**src/rtl/tilelink_host_pkg.sv**
```systemverilog
// Shared TileLink-UL types for bus masters and responders.
//   tilelink_a    : A-channel beat (host -> responder)
//   tilelink_d    : D-channel beat (responder -> host)
//   TL_* opcodes  : A-channel and D-channel opcode encodings
//   host_state_e  : tilelink_host control states
package tilelink_host_pkg;

  localparam logic [2:0] TL_PUT_FULL    = 3'd0;
  localparam logic [2:0] TL_PUT_PARTIAL = 3'd1;
  localparam logic [2:0] TL_GET         = 3'd4;
  localparam logic [2:0] TL_ACK         = 3'd0;
  localparam logic [2:0] TL_ACK_DATA    = 3'd1;

  typedef struct packed {
    logic        a_valid;
    logic        a_ready;
    logic [2:0]  a_opcode;
    logic [2:0]  a_param;
    logic [1:0]  a_size;
    logic [7:0]  a_source;
    logic [31:0] a_address;
    logic [3:0]  a_mask;
    logic [31:0] a_data;
  } tilelink_a;

  typedef struct packed {
    logic        d_valid;
    logic [2:0]  d_opcode;
    logic [7:0]  d_source;
    logic        d_error;
    logic [31:0] d_data;
  } tilelink_d;

  typedef enum logic [1:0] {
    IDLE   = 2'd0,
    SEND_A = 2'd1,
    WAIT_D = 2'd2,
    RESP   = 2'd3
  } host_state_e;

endpackage

```
**src/rtl/tilelink_host_lane_align.sv**
```systemverilog
// Combinational byte-lane helper for 32-bit TileLink masters.
//   addr[1:0], size : access offset and log2 byte count (3 is illegal)
//   wdata           : right-aligned store data
//   rdata_raw       : full-width D-channel data
//   mask            : A-channel byte mask
//   wdata_placed    : store data shifted onto its byte lanes
//   rdata           : load data shifted down and zero-extended to size
//   misaligned      : access does not fit its natural alignment
module tl_lane_align (
  input  logic [1:0]  addr,
  input  logic [1:0]  size,
  input  logic [31:0] wdata,
  input  logic [31:0] rdata_raw,
  output logic [3:0]  mask,
  output logic [31:0] wdata_placed,
  output logic [31:0] rdata,
  output logic        misaligned
);

  logic [31:0] shifted;

  // NOTE: every always_comb output gets a default first so no path infers a latch.
  always_comb begin
    mask         = 4'h0;
    misaligned   = 1'b0;
    rdata        = '0;
    wdata_placed = wdata << {addr, 3'b000};
    shifted      = rdata_raw >> {addr, 3'b000};
    case (size)
      2'd0: begin
        mask  = 4'b0001 << addr;
        rdata = {24'h0, shifted[7:0]};
      end
      2'd1: begin
        mask       = 4'b0011 << {addr[1], 1'b0};
        rdata      = {16'h0, shifted[15:0]};
        misaligned = addr[0];
      end
      2'd2: begin
        mask       = 4'hF;
        rdata      = shifted;
        misaligned = (addr != 2'd0);
      end
      default: misaligned = 1'b1;
    endcase
  end

endmodule

```
**src/rtl/tilelink_host.sv**
```systemverilog
// Single-outstanding TileLink-UL initiator.
//   clock, reset        : clock and synchronous active-high reset
//   req_*               : CPU-side load/store request (valid/ready)
//   rsp_*               : one-cycle response pulse with data and error
//   tla, tl_a_ready     : A-channel beat out and responder ready in
//   tld, tl_d_ready     : D-channel beat in and host ready out
module tilelink_host
  import tilelink_host_pkg::*;
#(
  parameter logic [7:0] SOURCE_ID = 8'd0,
  parameter int         TIMEOUT   = 255
) (
  input  logic        clock,
  input  logic        reset,
  input  logic        req_valid,
  output logic        req_ready,
  input  logic        req_write,
  input  logic [31:0] req_addr,
  input  logic [1:0]  req_size,
  input  logic [31:0] req_wdata,
  output logic        rsp_valid,
  output logic [31:0] rsp_rdata,
  output logic        rsp_error,
  output tilelink_a   tla,
  input  logic        tl_a_ready,
  input  tilelink_d   tld,
  output logic        tl_d_ready
);

  // Timeout fires on the TIMEOUT-th WAIT_D cycle (counter starts at 0).
  localparam logic [7:0] TIMEOUT_LAST = 8'(TIMEOUT - 1);

  host_state_e state, state_next;

  logic [2:0]  opcode_q;
  logic [31:0] addr_q;
  logic [1:0]  size_q;
  logic [3:0]  mask_q;
  logic [31:0] data_q;
  logic [7:0]  source_q;
  logic [7:0]  cnt_q;
  logic [31:0] rdata_q;
  logic        error_q;
  logic        hold_q;   // misaligned reject: spend one silent cycle in RESP

  logic [1:0]  lane_addr, lane_size;
  logic [3:0]  lane_mask;
  logic [31:0] lane_wdata, lane_rdata;
  logic        lane_misaligned;

  // The aligner sees the live request in IDLE and the latched one afterwards.
  assign lane_addr = (state == IDLE) ? req_addr[1:0] : addr_q[1:0];
  assign lane_size = (state == IDLE) ? req_size      : size_q;

  tl_lane_align u_align (
    .addr         (lane_addr),
    .size         (lane_size),
    .wdata        (req_wdata),
    .rdata_raw    (tld.d_data),
    .mask         (lane_mask),
    .wdata_placed (lane_wdata),
    .rdata        (lane_rdata),
    .misaligned   (lane_misaligned)
  );

  logic is_load, d_match, d_bad, timed_out;
  assign is_load   = (opcode_q == TL_GET);
  assign d_match   = (state == WAIT_D) && tld.d_valid && (tld.d_source == SOURCE_ID);
  assign d_bad     = tld.d_error || (tld.d_opcode != (is_load ? TL_ACK_DATA : TL_ACK));
  assign timed_out = (state == WAIT_D) && (cnt_q == TIMEOUT_LAST);

  // NOTE: sequential state uses non-blocking assignments so every register samples pre-edge values.
  always_ff @(posedge clock) begin
    if (reset) state <= IDLE;
    else       state <= state_next;
  end

  always_comb begin
    state_next = state;
    case (state)
      IDLE:    if (req_valid) state_next = lane_misaligned ? RESP : SEND_A;
      SEND_A:  if (tl_a_ready) state_next = WAIT_D;
      WAIT_D:  if (d_match || timed_out) state_next = RESP;
      RESP:    state_next = hold_q ? RESP : IDLE;
      default: state_next = IDLE;
    endcase
  end

  always_ff @(posedge clock) begin
    if (reset) begin
      opcode_q <= '0;
      addr_q   <= '0;
      size_q   <= '0;
      mask_q   <= '0;
      data_q   <= '0;
      source_q <= '0;
      cnt_q    <= '0;
      rdata_q  <= '0;
      error_q  <= 1'b0;
      hold_q   <= 1'b0;
    end else begin
      hold_q <= 1'b0;
      case (state)
        IDLE: if (req_valid) begin
          opcode_q <= !req_write        ? TL_GET :
                      (req_size == 2'd2) ? TL_PUT_FULL : TL_PUT_PARTIAL;
          addr_q   <= req_addr;
          size_q   <= req_size;
          mask_q   <= lane_mask;
          data_q   <= lane_wdata;
          source_q <= SOURCE_ID;
          rdata_q  <= '0;
          error_q  <= lane_misaligned;
          hold_q   <= lane_misaligned;
        end
        SEND_A: if (tl_a_ready) cnt_q <= '0;
        WAIT_D: begin
          cnt_q <= cnt_q + 8'd1;
          if (d_match) begin
            error_q <= d_bad;
            rdata_q <= (is_load && !d_bad) ? lane_rdata : '0;
          end else if (timed_out) begin
            error_q <= 1'b1;
            rdata_q <= '0;
          end
        end
        default: ;
      endcase
    end
  end

  always_comb begin
    req_ready      = (state == IDLE);
    tl_d_ready     = (state == IDLE) || (state == WAIT_D);
    rsp_valid      = (state == RESP) && !hold_q;
    rsp_rdata      = rsp_valid ? rdata_q : '0;
    rsp_error      = rsp_valid && error_q;
    tla            = '0;
    tla.a_valid    = (state == SEND_A);
    tla.a_opcode   = opcode_q;
    tla.a_size     = size_q;
    tla.a_source   = source_q;
    tla.a_address  = addr_q;
    tla.a_mask     = mask_q;
    tla.a_data     = data_q;
  end

endmodule

```
**config.mk**
```make
export PLATFORM = asap7
export DESIGN_NAME = tilelink_host
export DESIGN_NICKNAME = d
export VERILOG_FILES = /design/src/rtl/tilelink_host_pkg.sv /design/src/rtl/tilelink_host_lane_align.sv /design/src/rtl/tilelink_host.sv
export SDC_FILE = /design/constraint.sdc
export NUM_CORES = 1
export LEC_CHECK = 0
export ABC_AREA = 1
export BUFFER_PORTS_ARGS = -buffer_cell BUFx4_ASAP7_75t_R
export CAP_MARGIN = 10
export CORE_MARGIN = 1
export CORE_UTILIZATION = 55
export CORNER = TC
export DETAILED_ROUTE_END_ITERATION = 10
export PLACE_DENSITY_LB_ADDON = 0.25
export REMOVE_ABC_BUFFERS = 1
export SLEW_MARGIN = 10
export SYNTH_ARGS = -nofsm -noshare
export SYNTH_HDL_FRONTEND = slang
export SYNTH_HIERARCHICAL = 1
export SYNTH_MINIMUM_KEEP_SIZE = 0
export SYNTH_SLANG_ARGS = --single-unit
```
**constraint.sdc**
```tcl
# times in ps, capacitances in fF
create_clock -name clock -period 672 [get_ports clock]
set_input_delay 67.2 -clock clock [delete_from_list [all_inputs] [get_ports clock]]
set_output_delay 67.2 -clock clock [all_outputs]
set_load 5 [all_outputs]
```
; ---- After elaboration in Yosys (flattened, before gate mapping)
; Cells that the tools add are included.
[totals]
regBits = 117
latch_bits = 0
ram_bits = 0
mem_bits_ro = 0
input_bits = 116
out_inout_bits = 122
elab_cells = 78
memories = 0
[classes]
add_sub_neg = 1
mul = 0
div_mod_pow = 0
magnitude_cmp = 0
n_eq_ne = 13
n_shift = 4
mux = 26
bitwise = 2
n_reduce_logical = 22
[op_table]
columns = cell, n
row1 = $mux 32, 5
row2 = $pmux 32 s3, 1
row3 = $pmux 32 s2, 1
row4 = $shl 32x5->32, 1
row5 = $shr 32x5->32, 1
row6 = $pmux 8 s2, 1
row7 = $mux 2, 7
row8 = $pmux 4 s3, 1
row9 = $add 8x1->8 const B, 1
row10 = $eq 2x2->1 const B, 4
row11 = $eq 8x8->1 const B, 1
row12 = $logic_not 8->1, 1
row13 = $mux 8, 1
row14 = $pmux 2 s4, 1
row15 = $logic_and 1x1->1, 6
row16 = $reduce_and 3->1, 2
row17 = $reduce_bool 2->1, 3
row18 = $mux 1, 5
row19 = $eq 2x1->1 const B, 2
row20 = $logic_not 2->1, 2
row21 = $ne 2x1->1 const B, 2
row22 = $reduce_and 2->1, 2
row23 = $shl 1x2->4 const A, 1
row24 = $shl 2x2->4 const A, 1
row25 = other kinds (11), 15

; ---- Depth between registers and ports, before layout
; Gate-level depths: netlist of the first run.
[depth]
depth_word = 9
ltp_mapped = 12

; ---- Cells and area by module
; The synthesis of the first run kept the hierarchy.
[modules_own_cells]
columns = module, instances, cells_each, area_each_um2, seq_area_each_um2
row1 = tilelink_host, 1, 718, 87.480, 33.826
row2 = tl_lane_align, 1, 315, 29.393, 0.000

; ---- Worst setup path after synthesis of the first run
; OpenSTA, ideal clock, no wires.
[synth_timing]
path_type = reg-to-reg
startpoint = reg state[0]
endpoint = reg rdata_q[10]
setup_time_ps = 21.5
arrival_ps = 334.0
setup_slack_ps = 316.5
stages_incl_launch_ff = 12
n_path_buf = 2
period_less_slack_ps = 355.5
cell_sequence = DFFHQNx1 BUFx12f NAND2x2 NOR2x1 AO21x1 BUFx6f XOR2x2 OAI21x1 NOR2x2 AND3x1 NAND3x1 AOI21x1
[synth_between]
elab_chain_len = 7
elab_cells_between_ends = 19
classes_between = eq/ne (5) / shift (1) / mux (6) / reduce/logical (7)
[synth_rtl]
columns = element, line_no
row1 = "start, declared", tilelink_host.sv:33  ; host_state_e state, state_next;
row2 = "start signal, assigned", tilelink_host.sv:75  ; else state <= state_next;
row3 = $logic_not 2->1 *, tilelink_host.sv:53  ; assign lane_size = (state == IDLE) ? req_size : size_q;
row4 = $mux 2 *, tilelink_host.sv:53
row5 = via lane_size[1], tilelink_host.sv:46  ; logic [1:0] lane_addr, lane_size;
row6 = $eq 2x2->1 (tied with other cells), tilelink_host_lane_align.sv:29  ; case (size)
row7 = $pmux 32 s3 *, tilelink_host_lane_align.sv:29
row8 = via lane_rdata[10], tilelink_host.sv:48  ; logic [31:0] lane_wdata, lane_rdata;
row9 = $mux 32 *, tilelink_host.sv:121  ; rdata_q <= (is_load && !d_bad) ? lane_rdata : '0;
row10 = $mux 32 *, tilelink_host.sv:119  ; if (d_match) begin
row11 = $pmux 32 s2 *, tilelink_host.sv:103  ; case (state)
row12 = "end signal, assigned", tilelink_host.sv:121
row13 = "end, declared", tilelink_host.sv:42  ; logic [31:0] rdata_q;
; The timed path passes the listed nets; every way through them passes the cells marked *.
; A chain may end at the register's enable or synchronous reset.

; ---- Worst setup path after layout of the first run
[layout_timing]
startpoint = reg state[0]
endpoint = reg rdata_q[8]
[layout_between]
elab_chain_len = 7
elab_cells_between_ends = 19
classes_between = eq/ne (5) / shift (1) / mux (6) / reduce/logical (7)
[layout_rtl]
columns = element, line_no
row1 = $logic_not 2->1, tilelink_host.sv:52  ; assign lane_addr = (state == IDLE) ? req_addr[1:0] : addr_q[1:0];
row2 = $mux 2, tilelink_host.sv:52
row3 = via lane_addr[0], tilelink_host.sv:46
row4 = $shr 32x5->32, tilelink_host_lane_align.sv:28  ; shifted = rdata_raw >> {addr, 3'b000};
row5 = $pmux 32 s3, tilelink_host_lane_align.sv:29
row6 = via lane_rdata[8], tilelink_host.sv:48
row7 = $mux 32, tilelink_host.sv:121
row8 = $mux 32, tilelink_host.sv:119
row9 = $pmux 32 s2, tilelink_host.sv:103
; The timed path passes the listed nets, and every way through them passes these cells.

==> summary.txt, run 1 <==
Route
  • DR vias: 8,762
  • Routed WL: 2505 µm
  • M4 WL: 224 µm
  • # DRC: 0
  • Wire length on M2: 904 µm
  • Drt via density: 6.583
  • M3 routed WL: 1207 µm
  • ANT nets after route: 0
  • Initial drt markers: 158
  • Drt first pass iters: 3
  • DR WL/cell: 1.882 µm

Floorplan
  • Die area: 274.8 µm²
  • CORE AREA: 207.9 µm²
  • Num ports: 238
  • Row cnt: 53
  • Die Ht: 16.58 µm
  • Die width: 16.58 µm
  • Initial core utilization: 56.22%

Timing
  • Period utilization: 76.09%
  • Worst-margin pin slew: 254.8 ps
  • RSZ-0062 raised after global routing: false
  • Max-slew violations: 0
  • Hold Vio Cnt, Final: 0
  • Setup skew after layout: 8.812 ps
  • Final setup violation count: 0
  • Slew HR: 20.38%
  • FMAX: 1.956 GHz
  • Worst Slack Setup Final: 160.7 ps
  • Crit path time final: 511.3 ps
  • Setup TNS Final: 0 ps

Setup path
  • Worst setup SP type: flip-flop
  • Worst endpoint data arrival time: 581 ps
  • Worst Setup End Kind: flip-flop
  • Worst r2r path cells: 9
  • CP required: 742 ps
  • Crit path max fanout: 34
  • Critical path class: reg -> reg
  • R2r setup slk: 161 ps
  • Worst R2R End: rdata_q[8]$_SDFFE_PP0P_
  • Worst reg2reg startpoint: state[0]$_SDFFE_PP0P_

Clocking
  • H-tree Lvls: 4
  • Clock-pin slew on the worst setup and hold paths: 16 ps
  • Hold buffer count at CTS: 0
  • CTS tree: done
  • CTS Buf Count: 17
  • Post-CTS sizing: 0
  • Post CTS Setup Buffer Count: 0
  • Bufs on Longest Clock Path: 2
  • CTS Sinks: 116
  • CTS root buffer: BUFx4
  • Worst skew pair latency: 86 ps

Synth
  • Yosys cell types: 30
  • Register bit total from synthesis: 116
  • Post-synth top cells: INVx1, OA21x2, DFFHQNx1
  • Cells after synthesis: 1,033
  • Async set-reset flop share out of synthesis: 0%
  • Sequential share of the synthesized area: 28.94%
  • Post-Syn Area per Cell: 0.1131 µm²
  • Top-count cell post-synth: INVx1
  • Synth area leader: DFFHQNx1
  • Synth Cell Area: 116.9 µm²
  • Share of the synthesized area in the top cell type: 28.94%
  • Ys Warns: 33
  • Synth top area cells: DFFHQNx1, OA21x2, OAI21x1
  • Post-synth top flop: DFFHQNx1

GRT
  • M4 Use GR: 4.361%
  • Global route hottest layer: M2
  • First-pass GRT wire length: 4052 µm
  • GR Layer Usage M2: 23.43%
  • M3 Use GR: 22.22%
  • Vias in the first global route: 8,294
  • All-layer global routing usage: 11.24%
  • Gr ovfl total: 0
  • Pin count of the biggest net entering global routing: 73

Min path
  • Hold Path Stages: 2
  • Min-Delay Startpoint: req_addr[10]
  • Worst Hold End: addr_q[10]$_SDFFE_PP0P_
  • Worst Hold Class: in -> reg

Pwr
  • VDD IR max: 0.002982 V
  • PwrDens: 9171 nW/µm²
  • Pleak: 134.9 nW
  • Design Power: 0.001304 W

Layout
  • Final #Nets: 1,328
  • Fin area: 142.2 µm²
  • Area growth syn-to-layout: 21.67%
  • Final core occ: 68.41%
  • Share of layout cells above drive strength 1: 44.57%
  • N_diodes: 0

Placement
  • HPWL Detailed: 1791 µm
  • Dpl cell area: 136.4 µm²
  • DP Worst Slack: 170.6 ps
  • Routability cong.: 0.5555
  • IO buf count: 224

Job
  • Max-Cap Viols: 0

Outcome
  • Status: complete, no violations
[cell type report]
type / instances / area (µm²)
Sequential cell: 116 / 33.83
Inverter: 185 / 8.296
Multi-Input combinational cell: 646 / 66.92
Tie cell: 13 / 0.5686
Fill cell: 1161 / 65.67
Timing Repair Buffer: 233 / 23.65
Clock inverter: 10 / 1.210
Tap cell: 106 / 3.091
Clock buffer: 22 / 4.636
[state kept, by name, indices dropped and copies added, names as in the netlist]
register / count
addr_q: 32
data_q: 32
rdata_q: 32
cnt_q: 8
mask_q: 4
opcode_q: 2
size_q: 2
state: 2
error_q: 1
hold_q: 1
[through the flow]
step | std cells | hold slack [ps]
floorplan | 960 | 54.11
global placement | 1299 | 55.66
detailed placement | 1299 | 56.49
CTS | 1331 | 8.921
global route | 1331 | 4.299
finish | 1331 | 10.87
[per-layer routing]
layer | up-vias | share of wire [%]
M7 | - | 0
M4 | 172 | 8.9
M2 | 4526 | 36
M3 | 486 | 48
M6 | 0 | 0
M1 | 3578 | -
M5 | 0 | 6.7
[cells by family (layout without fill, tap and decap cells)]
kind of cell              count (synthesis)  after routing  synth area share, %
AOI/OAI and AO/OA                       295            295                27.20
xor gates and xnor gates                  1              1               0.1372
buffers and inverters                   270            450                13.78
DFF                                     116            116                28.94
other                                     1             13              0.03743
and+or+nand+nor                         350            350                29.90
[how the worst max path moves through the flow]
stage | start | slack (ps) | end | depth (start not counted)
global placement | state[0]$_SDFFE_PP0P_ | 185 | error_q$_SDFFE_PP0P_ | 9
finish | state[0]$_SDFFE_PP0P_ | 161 | rdata_q[8]$_SDFFE_PP0P_ | 9
floorplan | state[0]$_SDFFE_PP0P_ | -213 | error_q$_SDFFE_PP0P_ | 9
global route | state[0]$_SDFFE_PP0P_ | 142 | rdata_q[8]$_SDFFE_PP0P_ | 9
CTS | state[0]$_SDFFE_PP0P_ | 162 | rdata_q[8]$_SDFFE_PP0P_ | 9
detailed placement | state[0]$_SDFFE_PP0P_ | 171 | error_q$_SDFFE_PP0P_ | 9
[layout by cell type, fill, tap and decap left out, drive strengths merged]
cell type  netlist  final
AND3            43     43
AND2            82     82
NOR3             4      4
TIELO            1     13
NAND2           80     80
AND4             3      3
AOI21           56     56
OR3             11     11
BUF             85    255
OR2              1      1
OAI21           68     68
NOR2            93     93
XOR2             1      1
AO21            12     12
NAND3           33     33
CKINVDC          0      1
INV            185    194
OA211            3      3
OA21           156    156
DFFHQN         116    116
[power by group]
group	internal (W)	total, W	switching [W]
Clock	0.000153	0.000253	0.000100
Sequential	0.000283	0.000309	0.0000253
Combinational	0.000295	0.000743	0.000448
[critical path, cell delays in order (launching register included)]
cell and delay, ps:
DFFHQNx1 94, NAND2x2 49, AO21x2 91, INVx1 108
AND2x2 51, OAI21x1 19, NOR2x2 15, AND3x1 20
NAND3x1 21, AOI21x1 18
No activity file was read; power rests on OpenSTA's default activity.
==> run 2: changes to the inputs <==
- CORE_UTILIZATION: 55 -> 50
- clock period: 672 -> 460 ps (I/O delays scaled with it)
==> run 2 against run 1 <==
Sequential share of layout area decreased by 0.52 points. Worst setup slack worse by 120 ps. Core utilization down 5.3 points. Register-to-register slack lost 120 ps. Die area rose by 8.8%. Maximum frequency grew 23%. Worst hold slack got worse by 5.1 ps. Count of clock-buffer cells in the layout fell by 2. Combinational power up 48%. Wire length rose by 1.2%. Final cell count grew 3.2%. Power is 48% higher.
==> summary.txt, run 2 (synthesized netlist as in run 1, its figures left out) <==
Timing
  • RSZ-0062 raised after global routing: false
  • Max-slew violations: 0
  • Fin Hold WS: 5.793 ps
  • Final setup violation count: 0
  • Period utilization: 90.25%
  • Worst-margin pin slew: 197.2 ps
  • FMAX: 2.409 GHz
  • Setup skew after layout: 5.402 ps
  • Crit path time final: 415.2 ps
  • Slew HR: 38.39%
  • Hold Vio Cnt, Final: 0

Clocking
  • Bufs on Longest Clock Path: 2
  • CTS tree: done
  • Worst skew pair latency: 83 ps
  • CTS Buf Count: 17
  • CTS root buffer: BUFx4
  • CTS Sinks: 116
  • H-tree Lvls: 4
  • Post-CTS sizing: 0
  • Clock-pin slew on the worst setup and hold paths: 15 ps

Placement
  • IO buf count: 224
  • HPWL Detailed: 1834 µm
  • Dpl cell area: 137.4 µm²
  • Routability cong.: 0.5570

Route
  • DR WL/cell: 1.847 µm
  • DR vias: 8,978
  • Drt first pass iters: 4
  • Routed WL: 2536 µm
  • M4 WL: 278 µm
  • Wire length on M2: 950 µm
  • M3 routed WL: 1166 µm
  • Initial drt markers: 135
  • ANT nets after route: 0
  • # DRC: 0
  • Drt via density: 6.539

Floorplan
  • Num ports: 238
  • Row cnt: 56
  • CORE AREA: 230.2 µm²
  • Die area: 298.9 µm²
  • Initial core utilization: 50.76%
  • Die Ht: 17.29 µm
  • Die width: 17.29 µm

GRT
  • First-pass GRT wire length: 4019 µm
  • All-layer global routing usage: 10.30%
  • Vias in the first global route: 8,484
  • Pin count of the biggest net entering global routing: 102
  • Gr ovfl total: 0

Pwr
  • P_int: 0.001084 W
  • VDD IR max: 0.006692 V
  • Comb pwr share: 57.4%
  • Share of total power in the clock network: 19.6%
  • Pleak: 138.9 nW
  • Sequential share of power: 23.1%
  • Sw frac: 43.67%
  • Psw: 0.0008406 W
  • PwrDens: 13,240 nW/µm²

Outcome
  • Status: complete, no violations

Layout
  • N_diodes: 0
  • Final #Nets: 1,365
  • Fill cells: 1,295
  • Most frequent cells in the layout: BUFx4, INVx1, OA21x2, DFFHQNx1, AND2x2
  • Area growth syn-to-layout: 24.40%
  • Fin area: 145.4 µm²
  • Commonest non-fill, non-tap cell in the layout: BUFx4
  • Share of layout cells above drive strength 1: 46.15%
  • Regs by FF count: addr_q: 32 flops, data_q: 32 flops, rdata_q: 32 flops

Setup path
  • Cell mode on critical path: NOR2x1
  • Cell family contributing the most delay on the critical path: simple AND/OR/NAND/NOR gates
  • Critical Path, Cell by Cell: NAND2x2 > AO21x2 > BUFx10 > NOR2x2 > OAI21x1 > NOR2x1 > AOI21x1 > NOR2x1 > NOR2x1
  • CP required: 527 ps
  • Crit path max fanout: 101
  • Worst setup SP type: flip-flop
  • Critical path class: reg -> reg
  • Worst Setup End Kind: flip-flop
  • Max incr delay on CP: 94 ps
  • Worst endpoint data arrival time: 482 ps
  • Crit path max-delay cell type: DFFHQNx1
  • CP Buf/Inv Count: 1

Job
  • Max-Cap Viols: 0

Min path
  • Worst Hold Class: in -> reg
-- run 2: changes by cell type in the layout (fill, tap and decap cells not counted), sizes merged --
| cell | change |
|---|---|
| BUF | +35 |
| CKINVDC | -1 |
| INV | +2 |
-- run 2: final timing paths --
path                         endpoint  cells past startpoint  slack, ps                startpoint
max reg2reg      error_q$_SDFFE_PP0P_                      9         45     state[0]$_SDFFE_PP0P_
min reg2reg  opcode_q[2]$_SDFFE_PP0P_                      1         57  opcode_q[2]$_SDFFE_PP0P_
max              error_q$_SDFFE_PP0P_                      9         45     state[0]$_SDFFE_PP0P_
min             state[1]$_SDFFE_PP0P_                      4          6                 req_valid
-- run 2: worst register-to-register path, stage delays in order (launching register included) --
cell	delay, ps
DFFHQNx1	94
NAND2x2	50
AO21x2	35
BUFx10	43
NOR2x2	81
OAI21x1	30
NOR2x1	20
AOI21x1	17
NOR2x1	15
NOR2x1	15
-- run 2: power groups by stage --
stage               clock network (W)  logic [W]  registers (W)
floorplan                           0   0.000901       0.000461
finish                       0.000377    0.00110       0.000444
CTS                          0.000379    0.00111       0.000444
detailed placement                  0    0.00110       0.000454
global route                 0.000389    0.00115       0.000447
global placement                    0    0.00110       0.000453
-- run 2: timing repair --
item | in CTS | in global routing
hold buffers | 31 | 0
setup buffers | 0 | 0
hold endpoints to repair | 31 | 0
-- run 2: final cells by class --
class                           count  area, µm²  share of cell area (%)
Clock inverter                     11      1.050                  0.7220
Timing Repair Buffer              270      26.78                   18.42
Tap cell                          112      3.266                   2.246
Inverter                          185      8.296                   5.706
Sequential cell                   116      33.83                   23.27
Tie cell                           13     0.5686                  0.3911
Clock buffer                       20      4.680                   3.219
Multi-Input combinational cell    646      66.92                   46.03
-- run 2: layer usage --
metal  track usage (%)  vias to the layer above  part of all wire (%)
M1                   -                     3651                     -
M2               22.35                     4641                    37
M3               19.49                      523                    46
M4               4.818                      163                    11
M5               4.029                        0                   5.6
M6                   0                        0                     0
M7                   0                        -                     0
-- run 2: through the flow --
step                setup slack, ps  total power (W)  instances  utilization, %  TNS [ps]
floorplan                    -424.7         0.001362        960               -    -19168
global placement              57.06         0.001549       1311           59.68         0
detailed placement            46.60         0.001552       1311           59.68         0
CTS                           47.36         0.001930       1373           63.15         0
global route                  22.58         0.001990       1373           63.15         0
finish                        44.83         0.001925       1373           63.15         0
==> run 3: changes to the inputs <==
- CORE_UTILIZATION: 50 -> 45
- CTS_CLUSTER_DIAMETER: default -> 20
- MAX_ROUTING_LAYER: default -> M5
==> run 3 against run 2 <==
Maximum frequency shrank 4.4%. Clock skew grew 0.23 ps. Sequential power is essentially flat. Wire length grew 1.7%. First-iteration DRC count down 3.7%. Via count is 2.3% lower. Worst hold slack lost 1.2 ps. Power shrank 1.0%. Sequential cell count is the same. Sequential share of layout area fell by 0.093 points. Register-to-register slack got worse by 19 ps. Largest power group unchanged.
==> summary.txt, run 3 (synthesized netlist as in run 1, its figures left out) <==
Outcome
  • Status: complete, no violations

Timing
  • Worst Slack Setup Final: 25.86 ps
  • Setup skew after layout: 5.628 ps
  • Max-slew violations: 0
  • Slew HR: 30.93%
  • FMAX: 2.303 GHz
  • RSZ-0062 raised after global routing: false
  • Hold Vio Cnt, Final: 0
  • Fin Hold WS: 4.623 ps
  • Crit path time final: 434.1 ps
  • Final setup violation count: 0
  • Period utilization: 94.38%
  • Worst-margin pin slew: 221.0 ps

Floorplan
  • Row cnt: 59
  • Die area: 328.2 µm²
  • Initial core utilization: 45.75%
  • Num ports: 238
  • Die width: 18.12 µm
  • CORE AREA: 255.5 µm²
  • Die Ht: 18.12 µm

Clocking
  • CTS Buf Count: 17
  • Bufs on Longest Clock Path: 2
  • CTS tree: done
  • Worst skew pair latency: 84 ps
  • CTS Sinks: 116
  • Clock-pin slew on the worst setup and hold paths: 15 ps
  • CTS root buffer: BUFx4
  • H-tree Lvls: 4
  • Post-CTS sizing: 0

Layout
  • N_diodes: 0
  • Fin area: 146.0 µm²
  • Fin cells: 1,383
  • Final #Nets: 1,368
  • Fill cells: 1,443
  • Regs by FF count: addr_q: 32 flops, data_q: 32 flops, rdata_q: 32 flops
  • Share of layout cells above drive strength 1: 46.32%
  • Area growth syn-to-layout: 24.90%
  • Final core occ: 57.14%
  • Most frequent cells in the layout: BUFx4, INVx1, OA21x2, DFFHQNx1, AND2x2
  • Commonest non-fill, non-tap cell in the layout: BUFx4

Pwr
  • PwrDens: 13,050 nW/µm²
  • VDD IR max: 0.004789 V
  • Pleak: 138.2 nW

Setup path
  • Worst r2r path cells: 8
  • Crit path max fanout: 61
  • R2r setup slk: 26 ps
  • Worst endpoint data arrival time: 503 ps
  • Worst R2R End: data_q[24]$_SDFFE_PP0P_
  • Worst Setup SP: state[1]$_SDFFE_PP0P_
  • Critical path class: reg -> reg
  • Worst reg2reg startpoint: state[1]$_SDFFE_PP0P_
  • CP required: 529 ps
  • Worst Setup End Kind: flip-flop
  • Worst setup SP type: flip-flop

GRT
  • All-layer global routing usage: 12.57%
  • Pin count of the biggest net entering global routing: 73
  • Gr ovfl total: 0
  • Vias in the first global route: 8,470
  • First-pass GRT wire length: 4084 µm

Placement
  • IO buf count: 224
  • Cells after DPL: 1,320
  • HPWL Detailed: 1890 µm
  • Dpl cell area: 137.8 µm²
  • DP Worst Slack: 38.53 ps
  • Routability cong.: 0.6257

Route
  • Routed WL: 2578 µm
  • # DRC: 0
  • Drt via density: 6.341
  • DR vias: 8,770
  • ANT nets after route: 0
  • DR WL/cell: 1.864 µm
  • Initial drt markers: 130
  • Drt first pass iters: 4

Job
  • Max-Cap Viols: 0

Min path
  • Min-Delay Startpoint: tl_a_ready
  • Worst Hold Class: in -> reg
  • Worst Hold End: state[0]$_SDFFE_PP0P_
  • Hold Path Stages: 3
[run 3: power by group]
group / switching (W) / internal (W)
sequential: 0.0000303 / 0.000414
combinational: 0.000666 / 0.000443
clock: 0.000157 / 0.000196
[run 3: worst max-delay path by stage]
stage,to,slack (ps),cells after the start
after detailed placement,error_q$_SDFFE_PP0P_,39,9
final,data_q[24]$_SDFFE_PP0P_,26,8
after floorplan,error_q$_SDFFE_PP0P_,-425,9
after global placement,error_q$_SDFFE_PP0P_,46,9
after CTS,rdata_q[10]$_SDFFE_PP0P_,37,9
after global routing,rdata_q[12]$_SDFFE_PP0P_,17,9
[run 3: cell type report]
| cell class | count | area, µm² | share of cell area [%] |
|---|---|---|---|
| sequential | 116 | 33.83 | 23.17 |
| multi-input combinational | 646 | 66.92 | 45.84 |
| clock inverter | 13 | 2.012 | 1.378 |
| inverter | 185 | 8.296 | 5.683 |
| clock buffer | 19 | 3.922 | 2.687 |
| tap | 118 | 3.441 | 2.357 |
| timing repair buffer | 273 | 26.99 | 18.49 |
| tie | 13 | 0.5686 | 0.3895 |
[run 3: worst max-delay path: stages, from the launching register on]
cell,delay (ps)
DFFHQNx1,86
NAND2x2,48
AO21x2,61
BUFx10,47
BUFx3,56
AND2x2,27
OAI21x1,11
OAI21x1,10
OA21x2,24
[run 3: stage by stage]
stage	power (W)	TNS, ps
finish	0.001905	0
detailed placement	0.001562	0
global placement	0.001560	0
global route	0.001974	0
CTS	0.001916	0
floorplan	0.001362	-19168
[run 3: what timing repair did]
action,in CTS,in global routing
setup buffers,0,0
endpoints found under the hold margin,31,0
hold buffers,31,0
[run 3: layer usage]
layer  global-route usage, %  wire length [µm]  vias to the layer above
M5                     3.636               158                        0
M7                         -                 0                        -
M4                     4.300               240                      160
M3                     18.07              1165                      461
M6                         -                 0                        0
M2                     21.46              1013                     4491
M1                         -                 -                     3658
